[src/rtl/rns_mod_alu_seq.sv]
// Modular add/sub/mul engine for a single RNS channel. Multiplication runs one
// MSB-first double-and-add step per clock. The result buses are one-hot-valued for an OR-style 3:1 mux.
module rns_mod_alu_seq #(
    parameter int WIDTH   = 7,
    parameter int MODULUS = 127
) (
    input  logic             clk,
    input  logic             rst,
    input  logic             start,
    input  logic [1:0]       op,
    input  logic [WIDTH-1:0] a,
    input  logic [WIDTH-1:0] b,
    output logic             busy,
    output logic             done,
    output logic [WIDTH-1:0] add,
    output logic [WIDTH-1:0] sub,
    output logic [WIDTH-1:0] mul,
    output logic             s0,
    output logic             s1
);

    localparam int CNT_W = (WIDTH > 1) ? $clog2(WIDTH) : 1;
    localparam logic [WIDTH:0]   MOD_X = MODULUS[WIDTH:0];
    localparam logic [WIDTH-1:0] MOD_N = MODULUS[WIDTH-1:0];

    typedef enum logic [1:0] {
        IDLE   = 2'd0,
        ADDSUB = 2'd1,
        MUL    = 2'd2
    } state_t;

    state_t             state;
    logic [1:0]         op_q;
    logic [WIDTH-1:0]   a_q;
    logic [WIDTH-1:0]   b_q;
    logic [WIDTH-1:0]   acc;
    logic [CNT_W-1:0]   cnt;
    logic [WIDTH-1:0]   acc_dbl;
    logic [WIDTH-1:0]   acc_next;
    logic               accept;

    // Single conditional subtract; valid because every caller keeps s < 2*M.
    function automatic logic [WIDTH-1:0] mod_reduce(input logic [WIDTH:0] s);
        logic [WIDTH:0] diff;
        diff = s - MOD_X;
        return (s >= MOD_X) ? diff[WIDTH-1:0] : s[WIDTH-1:0];
    endfunction

    function automatic logic [WIDTH-1:0] mod_add(input logic [WIDTH-1:0] x,
                                                 input logic [WIDTH-1:0] y);
        return mod_reduce({1'b0, x} + {1'b0, y});
    endfunction

    // The wrapped difference plus M always fits back into WIDTH bits.
    function automatic logic [WIDTH-1:0] mod_sub(input logic [WIDTH-1:0] x,
                                                 input logic [WIDTH-1:0] y);
        return (x >= y) ? (x - y) : (x - y + MOD_N);
    endfunction

    function automatic logic [WIDTH-1:0] mod_dbl(input logic [WIDTH-1:0] x);
        return mod_reduce({x, 1'b0});
    endfunction

    assign accept = (state == IDLE) && start;

    always_comb begin
        acc_dbl  = mod_dbl(acc);
        acc_next = acc_dbl;
        if (b_q[cnt]) begin
            acc_next = mod_add(acc_dbl, a_q);
        end
    end

    // Datapath registers: operand latches and multiply accumulator.
    always_ff @(posedge clk) begin
        if (accept) begin
            op_q <= op;
            a_q  <= mod_reduce({1'b0, a});
            b_q  <= mod_reduce({1'b0, b});
            acc  <= '0;
            cnt  <= CNT_W'(WIDTH - 1);
        end else if (state == MUL) begin
            acc <= acc_next;
            cnt <= cnt - 1'b1;
        end
    end

    // Control and result registers.
    always_ff @(posedge clk) begin
        if (rst) begin
            state <= IDLE;
            busy  <= 1'b0;
            done  <= 1'b0;
            add   <= '0;
            sub   <= '0;
            mul   <= '0;
            s0    <= 1'b0;
            s1    <= 1'b0;
        end else begin
            done <= 1'b0;
            case (state)
                IDLE: begin
                    if (start) begin
                        busy  <= 1'b1;
                        state <= (op == 2'b10) ? MUL : ADDSUB;
                    end
                end
                ADDSUB: begin
                    mul <= '0;
                    case (op_q)
                        2'b00: begin
                            add      <= mod_add(a_q, b_q);
                            sub      <= '0;
                            {s1, s0} <= 2'b00;
                        end
                        2'b01: begin
                            add      <= '0;
                            sub      <= mod_sub(a_q, b_q);
                            {s1, s0} <= 2'b01;
                        end
                        default: begin
                            add      <= '0;
                            sub      <= '0;
                            {s1, s0} <= 2'b11;
                        end
                    endcase
                    done  <= 1'b1;
                    busy  <= 1'b0;
                    state <= IDLE;
                end
                MUL: begin
                    if (cnt == '0) begin
                        mul      <= acc_next;
                        add      <= '0;
                        sub      <= '0;
                        {s1, s0} <= 2'b10;
                        done     <= 1'b1;
                        busy     <= 1'b0;
                        state    <= IDLE;
                    end
                end
                default: begin
                    busy  <= 1'b0;
                    state <= IDLE;
                end
            endcase
        end
    end

endmodule

[config.mk]
export PLATFORM = asap7
export DESIGN_NAME = rns_mod_alu_seq
export DESIGN_NICKNAME = d
export VERILOG_FILES = /design/src/rtl/rns_mod_alu_seq.sv
export SDC_FILE = /design/constraint.sdc
export NUM_CORES = 1
export LEC_CHECK = 0
export ABC_AREA = 1
export BUFFER_PORTS_ARGS = -buffer_cell BUFx2_ASAP7_75t_R
export CAP_MARGIN = 40
export CORE_ASPECT_RATIO = 0.8
export CORE_MARGIN = 3
export CORE_UTILIZATION = 35
export CORNER = BC
export CTS_CLUSTER_SIZE = 24
export DETAILED_ROUTE_END_ITERATION = 10
export MAX_ROUTING_LAYER = M5
export SETUP_SLACK_MARGIN = 20.0
export SLEW_MARGIN = 20
export SYNTH_ARGS = -nofsm -noshare
export SYNTH_HDL_FRONTEND = slang
export SYNTH_SLANG_ARGS = --single-unit
export TNS_END_PERCENT = 100
[constraint.sdc]
# times in ps, capacitances in fF
create_clock -name clk -period 277 [get_ports clk]
set_input_delay 41.55 -clock clk [delete_from_list [all_inputs] [get_ports clk]]
set_output_delay 41.55 -clock clk [all_outputs]
set_load 1 [all_outputs]
==> impl.org, run 1 <==
** Global route
- Pin count of the biggest net entering global routing :: 21
- Overall global routing resource usage :: 0.0541
- Global-route wire length before repair :: between 2 and 2.5 mm
- Summed over all layers, the global routing overflow is 0.
- The via count of the first global-routing pass came to 3902.

** Detailed routing
- Summed over all nets, wire length on M3 after detailed routing comes to 508 um.
- For this run, the detailed router's first-pass iteration total came to 2.
- For this run, design rule violations remaining after detail routing come to 0.
- Average detailed-routed wire length per instance :: approximately 1.9 um
- In this run the remaining antenna-violating nets after routing total 0.
- Dividing the detail-routed via count by the number of cells gives between 6 and 7.
- Summing over every cut layer, the via total after detailed routing is ~4300.
- M2 layer wirelength in the final routing :: around 620 um
- Amount of wire on M4 after detailed routing :: approximately 130 um
- Wire length after detailed routing :: approximately 1.3 mm
- DRT iter0 DRCs :: 63

** Clock tree
- The number of clock buffers added by TritonCTS is 5.
- CTS sink count :: 53
- Clock latency on the worst-skew pair, taken at its later pin, is 46 ps.
- TritonCTS clock tree :: done
- The H-tree was split into 2 levels.
- Clock Tree Buf Depth :: 2
- Clock tree synthesis selected as its root buffer the cell BUFx4.
- Clock-pin slew was measured on the worst setup and hold paths at between 20 and 25 ps.

** Cells and area
- Non-filler cells, final :: between 600 and 700
- Leaving out fill and tap cells, the most frequent cell in the layout is INVx1.
- Leaving out fill and tap cells, the most frequent cells in the layout are INVx1, NAND2x1, DFFHQNx1.
- In the final layout, the share of cells above drive strength 1 is 0.350.
- The final layout contains a little over 600 nets.
- After filler insertion, the fill cell instance count of the layout stands at 825.
- 0 antenna diodes ended up in the layout.
- Synth-to-layout area growth :: 17.2%

** STA
- Setup slack on the critical path of the routed design comes to ~1.7 ps.
- For the final database, setup skew stands at 2.91 ps.
- The number of slew-limit violations in the final report was 0.
- Derived from the worst setup path, the maximum achievable clock frequency is roughly 3600 MHz.
- Final period util :: 0.994
- Post-route minimum period :: approximately 280 ps
- Measured against its own limit, the worst slew margin works out to 0.728.
- Setup violations remaining at the end of the flow were counted as 0.
- Setup repair after global routing could not meet its margin everywhere.
- For the pin with the worst max-slew slack, the measured transition is approximately 87 ps.
- Final hold violation count :: 0

** Outcome
- The run finished with clean final reports.

** Setup path
- The worst setup path is captured at a flop.
- STA puts the critical path data arrival time at approximately 310 ps.
- Required @ worst endpoint :: around 310 ps
- The critical path is of the reg2reg type.
- Max FO, Critical Path :: 6
- Kind of start point of the critical path :: flop

** Power and ir drop
- Across the VDD grid, the largest voltage drop is roughly 0.0047 V.
- Part of the total power dissipated in the clock network :: 0.182
- Net switching component of the power :: between 0.0004 and 0.0005 W
- Power share of the sequential group :: 0.303
- LEAKAGE :: 47.2 nW
- Of the total power, the share spent switching nets is 0.391.
- Cell internal power was estimated by the tool at roughly 0.0007 W.
- Part of the power in combinational logic :: 0.516
- Total power per unit cell area :: 16400 nW/um^2

** Job
- Max-cap violations :: 0

** Place
- Place WS :: roughly 0.70 ps
- Detailed placement ended at an HPWL of 1.07 mm.
- During placement, the flow inserted port buffers numbering 43.
- Counting tap cells, the placed design contains a total of around 650 instances.
- Routability-driven placement finished with a final weighted congestion of slightly above 0.6.

** Floorplanning
- # IOs :: 44
- Area of the core :: ~160 um^2
- Die Outline Area :: ~360 um^2
- For this configuration, the core starts out at a cell density of 0.362.
- Measured along the y axis, the die boundary spans around 18 um.
- The floorplan step set the die width to between 20 and 25 um.
- Row generation in the floorplan step produced 42 rows.

** Min path
- The worst hold path belongs to the class in2reg.

** Logic synthesis
- Largest family of logic cells by synthesized area :: simple AND/OR/NAND/NOR gates
- The share of the synthesized area in compound gates (AO/OA/AOI/OAI) was 0.265.
- Mapped Cells :: approximately 510
- Fraction of synthesized cell area taken by the top area cell type :: 0.259
- Of the total synthesized cell area, the portion taken by full adders, half adders and majority gates is 0.0203.
- Most area-hungry cell type in the Yosys netlist :: DFFHQNx1
- Fraction of the mapped netlist area in simple logic gates :: 0.266
- Biggest area contributors in the synthesized netlist :: DFFHQNx1, AOI21x1, NAND2x1
- Counting distinct cell types in the post-synthesis netlist gives 37.
- For this run, the register share of the synthesized area comes to 0.259.
- Synthesis inferred between 50 and 60 register bits.
- Counting every net in the synthesized netlist gives 529.
- Number of warnings printed during yosys synthesis :: 1
- Syn Std Cell Area :: a little under 60 um^2
- Synthesized area per cell :: 0.118 um^2
- XOR/XNOR Fraction of Synth Area :: 0.0932
-- power by group through the flow --
stage                     Combinational, W  Clock, W  Sequential (W)
final                             0.000591  0.000208        0.000347
after detailed placement          0.000552         0        0.000359
after global placement            0.000549         0        0.000359
after floorplan                   0.000477         0        0.000355
after global routing              0.000620  0.000218        0.000350
after CTS                         0.000580  0.000211        0.000347
-- path summary, 6_finish.rpt --
path / start / end / slack [ps] / cells past startpoint
max reg2reg: a_q[0] / acc[4] / 2 / 14
max: a_q[0] / acc[4] / 2 / 14
min reg2reg: s1 / s1 / 42 / 1
min: op[1] / op_q[1] / 8 / 2
-- cells by family (layout without fill, tap and decap cells) --
logic type               Yosys count  in the layout
flip-flops                        53             53
AO/OA/AOI/OAI                    142            142
adder cells (fa/ha/maj)            7              7
XOR/XNOR                          34             34
AND/OR/NAND/NOR                  168            168
buffers and inverters            102            187
-- final cells by class --
cell class	instances	area [um^2]	share of cell area
clock buffer	6	0.948	0.0136
multi-input combinational	351	38.7	0.554
clock inverter	2	0.233	0.00334
tap	84	2.45	0.0350
sequential	53	15.5	0.221
inverter	81	3.83	0.0548
timing repair buffer	98	8.24	0.118
-- Yosys cell counts (all sizes together) --
| master | n |
|---|---|
| AND2 | 24 |
| AND3 | 24 |
| AND4 | 2 |
| AO21 | 36 |
| AO22 | 7 |
| AO221 | 1 |
| AOI21 | 42 |
| AOI211 | 2 |
| AOI22 | 4 |
| AOI221 | 1 |
| BUF | 21 |
| DFFHQN | 53 |
| FA | 4 |
| INV | 81 |
| MAJ | 3 |
| NAND2 | 60 |
| NAND3 | 3 |
| NOR2 | 53 |
| OA21 | 17 |
| OA211 | 1 |
| OAI21 | 28 |
| OAI22 | 3 |
| OR3 | 1 |
| OR4 | 1 |
| XNOR2 | 10 |
| XOR2 | 24 |
-- state kept, by name, indices dropped and copies added, names as in the netlist, 2 cells and up --
name	count
acc	7
state	2
b_q	7
a_q	7
op_q	2
mul	7
sub	7
add	7
cnt	3
-- stage by stage --
stage	TNS [ps]	hold WS, ps	utilization	instance area, um^2	total power [W]
2_1_floorplan	-81.9	38.8	-	59.7	0.000832
3_3_place_gp	0	40.3	0.403	66.4	0.000908
3_5_place_dp	0	41.6	0.403	66.4	0.000911
4_1_cts	0	7.01	0.421	69.4	0.00114
5_1_grt	-95.9	6.19	0.424	69.9	0.00119
6_report	0	8.34	0.424	69.9	0.00115
-- timing repair --
item / CTS / global route
endpoints found under the setup margin: 25 / 27
resized for setup: 4 / 6
setup buffers: 18 / 4
hold buffers: 0 / 0
pin swaps: 53 / 30
-- critical path, stage by stage, from the launching register on --
cell	delay, ps
DFFHQNx1	49
NOR2x2	12
INVx2	7
FAx1	22
BUFx6f	18
AOI211x1	22
NOR2x1	13
AOI21x1	10
XOR2x2	27
OAI21x1	23
INVx3	14
NAND2x1	9
AOI21x1	11
OAI21x1	14
AOI21x1	12
-- metal layers --
metal,global-route usage,share of wire,vias to the layer above
M7,-,0,-
M6,-,0,0
M5,0.00678,0.0095,0
M4,0.0166,0.099,15
M3,0.0676,0.40,156
M2,0.112,0.49,2320
M1,-,-,1763
Note: power is estimated with default switching activity, not from simulation.
==> run 2: changes to the inputs <==
Settings changed: BUFFER_PORTS_ARGS -buffer_cell BUFx2_ASAP7_75t_R to default, DONT_BUFFER_PORTS from default to 1.
==> impl.org, run 2 (synthesis results as in run 1) <==
** STA
- Number of pins with negative max-slew slack in the final report :: 0
- The worst pin sits at a relative slew slack of 0.732.
- Accumulated negative setup slack :: 0 ps
- Highest Clock Rate :: between 3000 and 4000 MHz
- The number of hold-slack violations in the final timing report is 11.
- Largest clock skew in the final design :: about 2.9 ps
- The worst path in the final design needs a cycle of 272 ps, including I/O delays and setup.
- Setup violations remaining at the end of the flow were counted as 0.
- Hold slack :: -11.6 ps
- Of the available clock period, the critical path in the final layout requires 0.983.
- Setup repair after global routing could not meet its margin everywhere.
- For the pin with the worst max-slew slack, the measured transition is roughly 86 ps.

** Detailed routing
- Residual DRC :: 0
- The count of nets left with antenna violations once routing finished came out at 0.
- Average detailed-routed wire length per instance :: 1.99 um
- For this block, the via count after detailed routing is approximately 4100.
- The routed design has between 1 and 1.5 mm of wire.
- Per-cell via count in the routed design :: roughly 6.4
- Detailed Routing Iterations Pass 1 :: 4
- DRT iter0 DRCs :: 73

** Job
- Max-cap violations :: 0

** Global route
- The first global-routing pass estimated around 2.0 mm of wire.
- Vias in the first global route :: between 3000 and 4000
- For this run the aggregate overflow at the end of global routing stands at 0.
- Overall global routing resource usage :: 0.0542
- Pin count of the biggest net entering global routing :: 21

** Power and ir drop
- LEAKAGE :: 44.6 nW
- Dividing total power by cell area gives a power density of 16500 nW/um^2.
- The internal portion of the total power is around 0.00067 W.
- Across the VDD grid, the largest voltage drop is ~0.0043 V.
- Fraction of power spent switching nets :: 0.394
- After layout, the design draws a total of around 0.0011 W.
- Of the total power, combinational logic draws 0.525.
- Net switching component of the power :: between 0.0004 and 0.0005 W
- The share of total power dissipated in sequential elements is 0.314.
- Part of the total power dissipated in the clock network :: 0.161

** Clock tree
- Clock latency on the worst-skew pair, taken at its later pin, is between 40 and 50 ps.
- CTS sink count :: 53
- The root buffer cell chosen for the clock tree is BUFx4.
- After clock tree synthesis, the clock-pin slew on the worst setup and hold paths is approximately 24 ps.
- The clock tree synthesis step divided the H-tree into 2 levels.
- TritonCTS clock tree :: done
- Counting the buffers created by CTS gives 5.
- Clock Tree Buf Depth :: 2
- For this design, the CTS-stage hold fixing added 6 buffers.

** Floorplanning
- The floorplan step defined a die boundary enclosing 364 um^2.
- The floorplan has between 40 and 50 rows.
- Pin placement for this block handled 44 I/O pins.
- Die boundary width :: 20.6 um
- Overall die height :: 17.7 um
- Area of the core :: approximately 160 um^2
- The initial utilization of the core area, before any placement, comes to 0.362.

** Setup path
- Data arrives at the worst endpoint at 307 ps.
- CP Class :: reg2reg
- Max FO, Critical Path :: 6
- STA classifies the critical path startpoint as a flop.
- Critical path endpoint category :: flop
- At the worst endpoint, the required time is about 310 ps.

** Cells and area
- Synth-to-layout area growth :: 12.5%
- The library cell used most frequently in the layout, excluding fill and tap cells, is INVx1.
- Fraction of final layout cells sized beyond drive strength 1 :: 0.309
- Number of nets in the final layout :: 578
- Most frequent cells in the layout :: INVx1, NAND2x1, BUFx3
- 0 antenna diodes ended up in the layout.

** Outcome
- The flow ran to the end, but the final reports show violations.
- Violations in the final reports :: negative hold slack

** Place
- The count of buffers added on input and output ports is 0.
- Detailed placement HPWL :: 1.07 mm
- Routability Congestion :: about 0.6

** Min path
- The path class of the tightest hold or removal check is in2reg.
run 2: changes by cell type in the layout (fill, tap and decap cells not counted), sizes merged:
cell / change
INV: -1
BUF: -34
run 2: metrics by stage:
step	hold slack, ps	util	cells	worst slack, ps	instance area, um^2
after floorplan	38.8	-	506	-7.19	59.7
after global placement	39.8	0.383	602	1.59	63.2
after detailed placement	40.0	0.383	602	0.725	63.2
after CTS	-11.1	0.403	633	7.19	66.3
after global routing	-13.1	0.407	640	-4.93	67.1
final	-11.6	0.407	640	4.75	67.1
run 2: path summary, 6_finish.rpt:
check,start,endpoint,slack (ps),cells past startpoint
worst max-delay path,a_q[0],acc[0],5,13
worst min-delay path,rst,add[1],-12,1
worst max register to register,a_q[0],acc[0],5,13
worst min register to register,mul[4],mul[4],46,2
run 2: repair_timing:
| action | 4_1_cts | 5_1_grt |
|---|---|---|
| pin swaps | 54 | 32 |
| setup endpoints to repair | 24 | 26 |
| resized for setup | 7 | 5 |
| hold endpoints to repair | 18 | 13 |
| cloned | 1 | 0 |
| setup buffers | 16 | 7 |
run 2: cell type report:
class	count	area (um^2)
inverters	81	3.85
clock buffers	7	0.816
clock inverters	1	0.117
multi-input cells	351	38.7
well taps	84	2.45
repair buffers	63	5.67
fillers	803	97.6
flip-flops and latches	53	15.5
run 2: power by group through the flow:
stage	clock network (W)	logic (W)	registers [W]
final	0.000178	0.000581	0.000347
after global routing	0.000187	0.000607	0.000349
after CTS	0.000178	0.000570	0.000347
after detailed placement	0	0.000532	0.000358
after global placement	0	0.000529	0.000358
after floorplan	0	0.000477	0.000355
run 2: critical path, stage by stage, from the launching register on:
cell	delay (ps)
DFFHQNx1	49
NOR2x2	12
INVx2	7
FAx1	24
INVx1	15
XOR2x2	31
NOR2x2	9
OAI21x1	7
NOR2x1	14
NAND2x2	10
OAI21x1	23
XOR2x1	26
AO21x2	24
AOI21x1	9
run 2: layer usage:
metal	GRT usage	wire (um)
M4	0.0209	153
M6	-	0
M2	0.112	611
M7	-	0
M5	0.00775	18
M3	0.0636	492
==> run 3: changes to the inputs <==
Settings changed: GPL_TIMING_DRIVEN from default to 0.
==> impl.org, run 3 (synthesis results as in run 1) <==
** Floorplanning
- Die boundary width :: approximately 21 um
- Area of the core :: 165 um^2
- The die covers 364 um^2.
- In this run the core area contains 42 standard-cell rows.
- Overall die height :: between 15 and 20 um
- # IOs :: 44
- Initial core utilization :: 0.362

** Global route
- Vias in the first global route :: between 3000 and 4000
- Global-route wire length before repair :: between 1.5 and 2 mm
- Across every metal layer, demand over resource in global routing totals 0.0542.
- Pin count of the biggest net entering global routing :: 20
- Summed over all layers, the global routing overflow is 0.

** Clock tree
- The longest clock path from root to sink contains 2 buffers.
- CTS sink count :: 53
- Clock tree synthesis selected as its root buffer the cell BUFx4.
- In this run, CTS created clock tree buffers numbering 5.
- TritonCTS built the clock tree.
- CTS built an H-tree with a depth of 2.
- Clock latency on the worst-skew pair, taken at its later pin, is between 40 and 50 ps.
- Clock-pin slew on the worst setup and hold paths :: roughly 26 ps

** Setup path
- By instance count, the cell type seen most on the critical path is AOI21x1.
- The critical path goes through NOR2x2 > INVx2 > FAx1 > BUFx3 > AOI211x1 > NOR2x1 > AOI21x1 > XOR2x2 > OAI21x1 > XOR2x1 > AO21x2 > AOI21x1.
- The critical path is of the reg2reg type.
- The worst setup path is launched from a flop.
- Critical path endpoint category :: flop
- Among all stages on the critical path, the largest delay is contributed by DFFHQNx2.
- Endpoint arrival time on the critical path :: roughly 320 ps
- Max FO, Critical Path :: 6
- At the worst endpoint, the required time is 313 ps.
- The most critical setup path has its startpoint at acc[6].
- In this design, the stage delay of the slowest critical-path cell is 52 ps.
- Reg-to-reg startpoint :: acc[6]

** Cells and area
- Synth-to-layout area growth :: 11.0%
- Counting the fill cells in the layout gives between 800 and 900.
- Number of antenna cells inserted :: 0
- Leaving out fill and tap cells, the most frequent cell in the layout is INVx1.
- Number of nets in the final layout :: about 570
- Of the cells placed in the final design, the portion with a size suffix greater than 1 is 0.292.
- Non-filler cells, final :: 629
- Leaving out fill and tap cells, the most frequent cells in the layout are INVx1, NAND2x1, DFFHQNx1.

** STA
- Clock skew on the completed layout was measured at just under 3 ps.
- Accumulated negative setup slack :: -17.4 ps
- Measured against its own limit, the worst slew margin works out to 0.787.
- Setup violations remaining at the end of the flow were counted as 9.
- Across all setup checks in the final design, the least slack found is -3.74 ps.
- Counting I/O delays and the setup requirement, the final critical path takes ~280 ps.
- Number of pins with negative max-slew slack in the final report :: 0
- Setup repair after global routing could not meet its margin everywhere.
- At the pin with the least slew margin, the transition time is a little under 70 ps.
- Final period util :: 1.01
- For this run, the top clock speed supported by timing is ~3600 MHz.
- The number of hold-slack violations in the final timing report came to 0.

** Place
- Once placement completed, the tool counted placed cells totaling 590.
- Place WS :: -32.7 ps
- In this run the tool buffered the top-level ports with 0 buffer cells.
- The congestion estimate from routability-driven global placement came to roughly 0.59.
- Detailed placement HPWL :: about 1.0 mm

** Power and ir drop
- Dividing total power by cell area gives a power density of between 15000 and 20000 nW/um^2.
- The worst-case IR drop observed on VDD is 0.00543 V.
- Summed over all cells, the static leakage comes to about 44 nW.
- Overall power of the completed layout :: ~0.0011 W

** Detailed routing
- Per-cell via count in the routed design :: about 6.5
- Average detailed-routed wire length per instance :: between 2 and 2.5 um
- Number of vias after detailed routing :: between 4000 and 5000
- Wire length after detailed routing :: 1.28 mm
- DRT iter0 DRCs :: 92
- The first TritonRoute pass finished after 2 iterations.
- In the routed design, unresolved DRC markers number 0.
- Post-detailed-route count of antenna-violating nets :: 0

** Outcome
- Status :: complete, but fails checks
- Violations in the final reports :: negative setup slack

** Min path
- In this run the most critical hold path is launched from b[0].
- The min-delay analysis places its worst path in the category in2reg.

** Job
- Max-cap violations in this run came to 0.
==> run 3: cell count changes in the layout (fill, tap and decap cells not counted), sizes merged <==
cell,previous run,this run
BUF,70,57
INV,82,83
CKINVDC,0,1
==> run 3: per-layer routing <==
layer / wire length, um / vias to the layer above / track usage
M2: 639 / 2246 / 0.114
M6: 0 / 0 / -
M1: - / 1678 / -
M3: 492 / 178 / 0.0655
M4: 126 / 14 / 0.0170
M7: 0 / - / -
M5: 18 / 0 / 0.00732
==> run 3: path summary, 6_finish.rpt <==
| kind | to | slack, ps | cells after the start |
|---|---|---|---|
| max | acc[0] | -4 | 12 |
| min | b_q[0] | 3 | 2 |
| max reg2reg | acc[0] | -4 | 12 |
| min reg2reg | s1 | 43 | 1 |
==> run 3: repair_timing <==
| item | in CTS | in global routing |
|---|---|---|
| pin swaps | 34 | 17 |
| endpoints found under the setup margin | 26 | 28 |
| hold buffers | 2 | 0 |
| endpoints found under the hold margin | 2 | 0 |
| resized for setup | 3 | 3 |
| setup buffers | 24 | 4 |
| gates cloned | 1 | 0 |
==> run 3: worst max-delay path: cells and delay by family, from the launching register on <==
family | cells | cell delay [ps]
AOI/OAI and AO/OA | 5 | 88
xor gates and xnor gates | 2 | 53
DFF | 1 | 52
buffers and inverters | 2 | 26
and+or+nand+nor | 2 | 26
adders and majority gates | 1 | 21
==> run 3: metrics by stage <==
| step | util | area (um^2) | hold WS (ps) |
|---|---|---|---|
| after CTS | 0.399 | 65.7 | 0.779 |
| after detailed placement | 0.378 | 62.2 | 41.2 |
| after global routing | 0.402 | 66.2 | 0.797 |
| final | 0.402 | 66.2 | 2.74 |
| after global placement | 0.378 | 62.2 | 40.8 |
| after floorplan | - | 59.7 | 38.8 |
==> run 3: final cells by class <==
class,instances,area [um^2],share of cell area
buffer,21,1.98,0.0300
clock buffer,5,0.510,0.00771
clock inverter,3,0.583,0.00881
inverter,81,3.83,0.0579
multi-input combinational,351,38.6,0.583
sequential,53,15.5,0.234
tap,84,2.45,0.0370
timing repair buffer,31,2.74,0.0414
==> run 3: report_power, final <==
| group | leakage, nW | switching, W | internal [W] |
|---|---|---|---|
| combinational | 34.2 | 0.000311 | 0.000261 |
| clock | 0.692 | 0.000114 | 0.0000558 |
| sequential | 8.57 | 0.0000247 | 0.000322 |
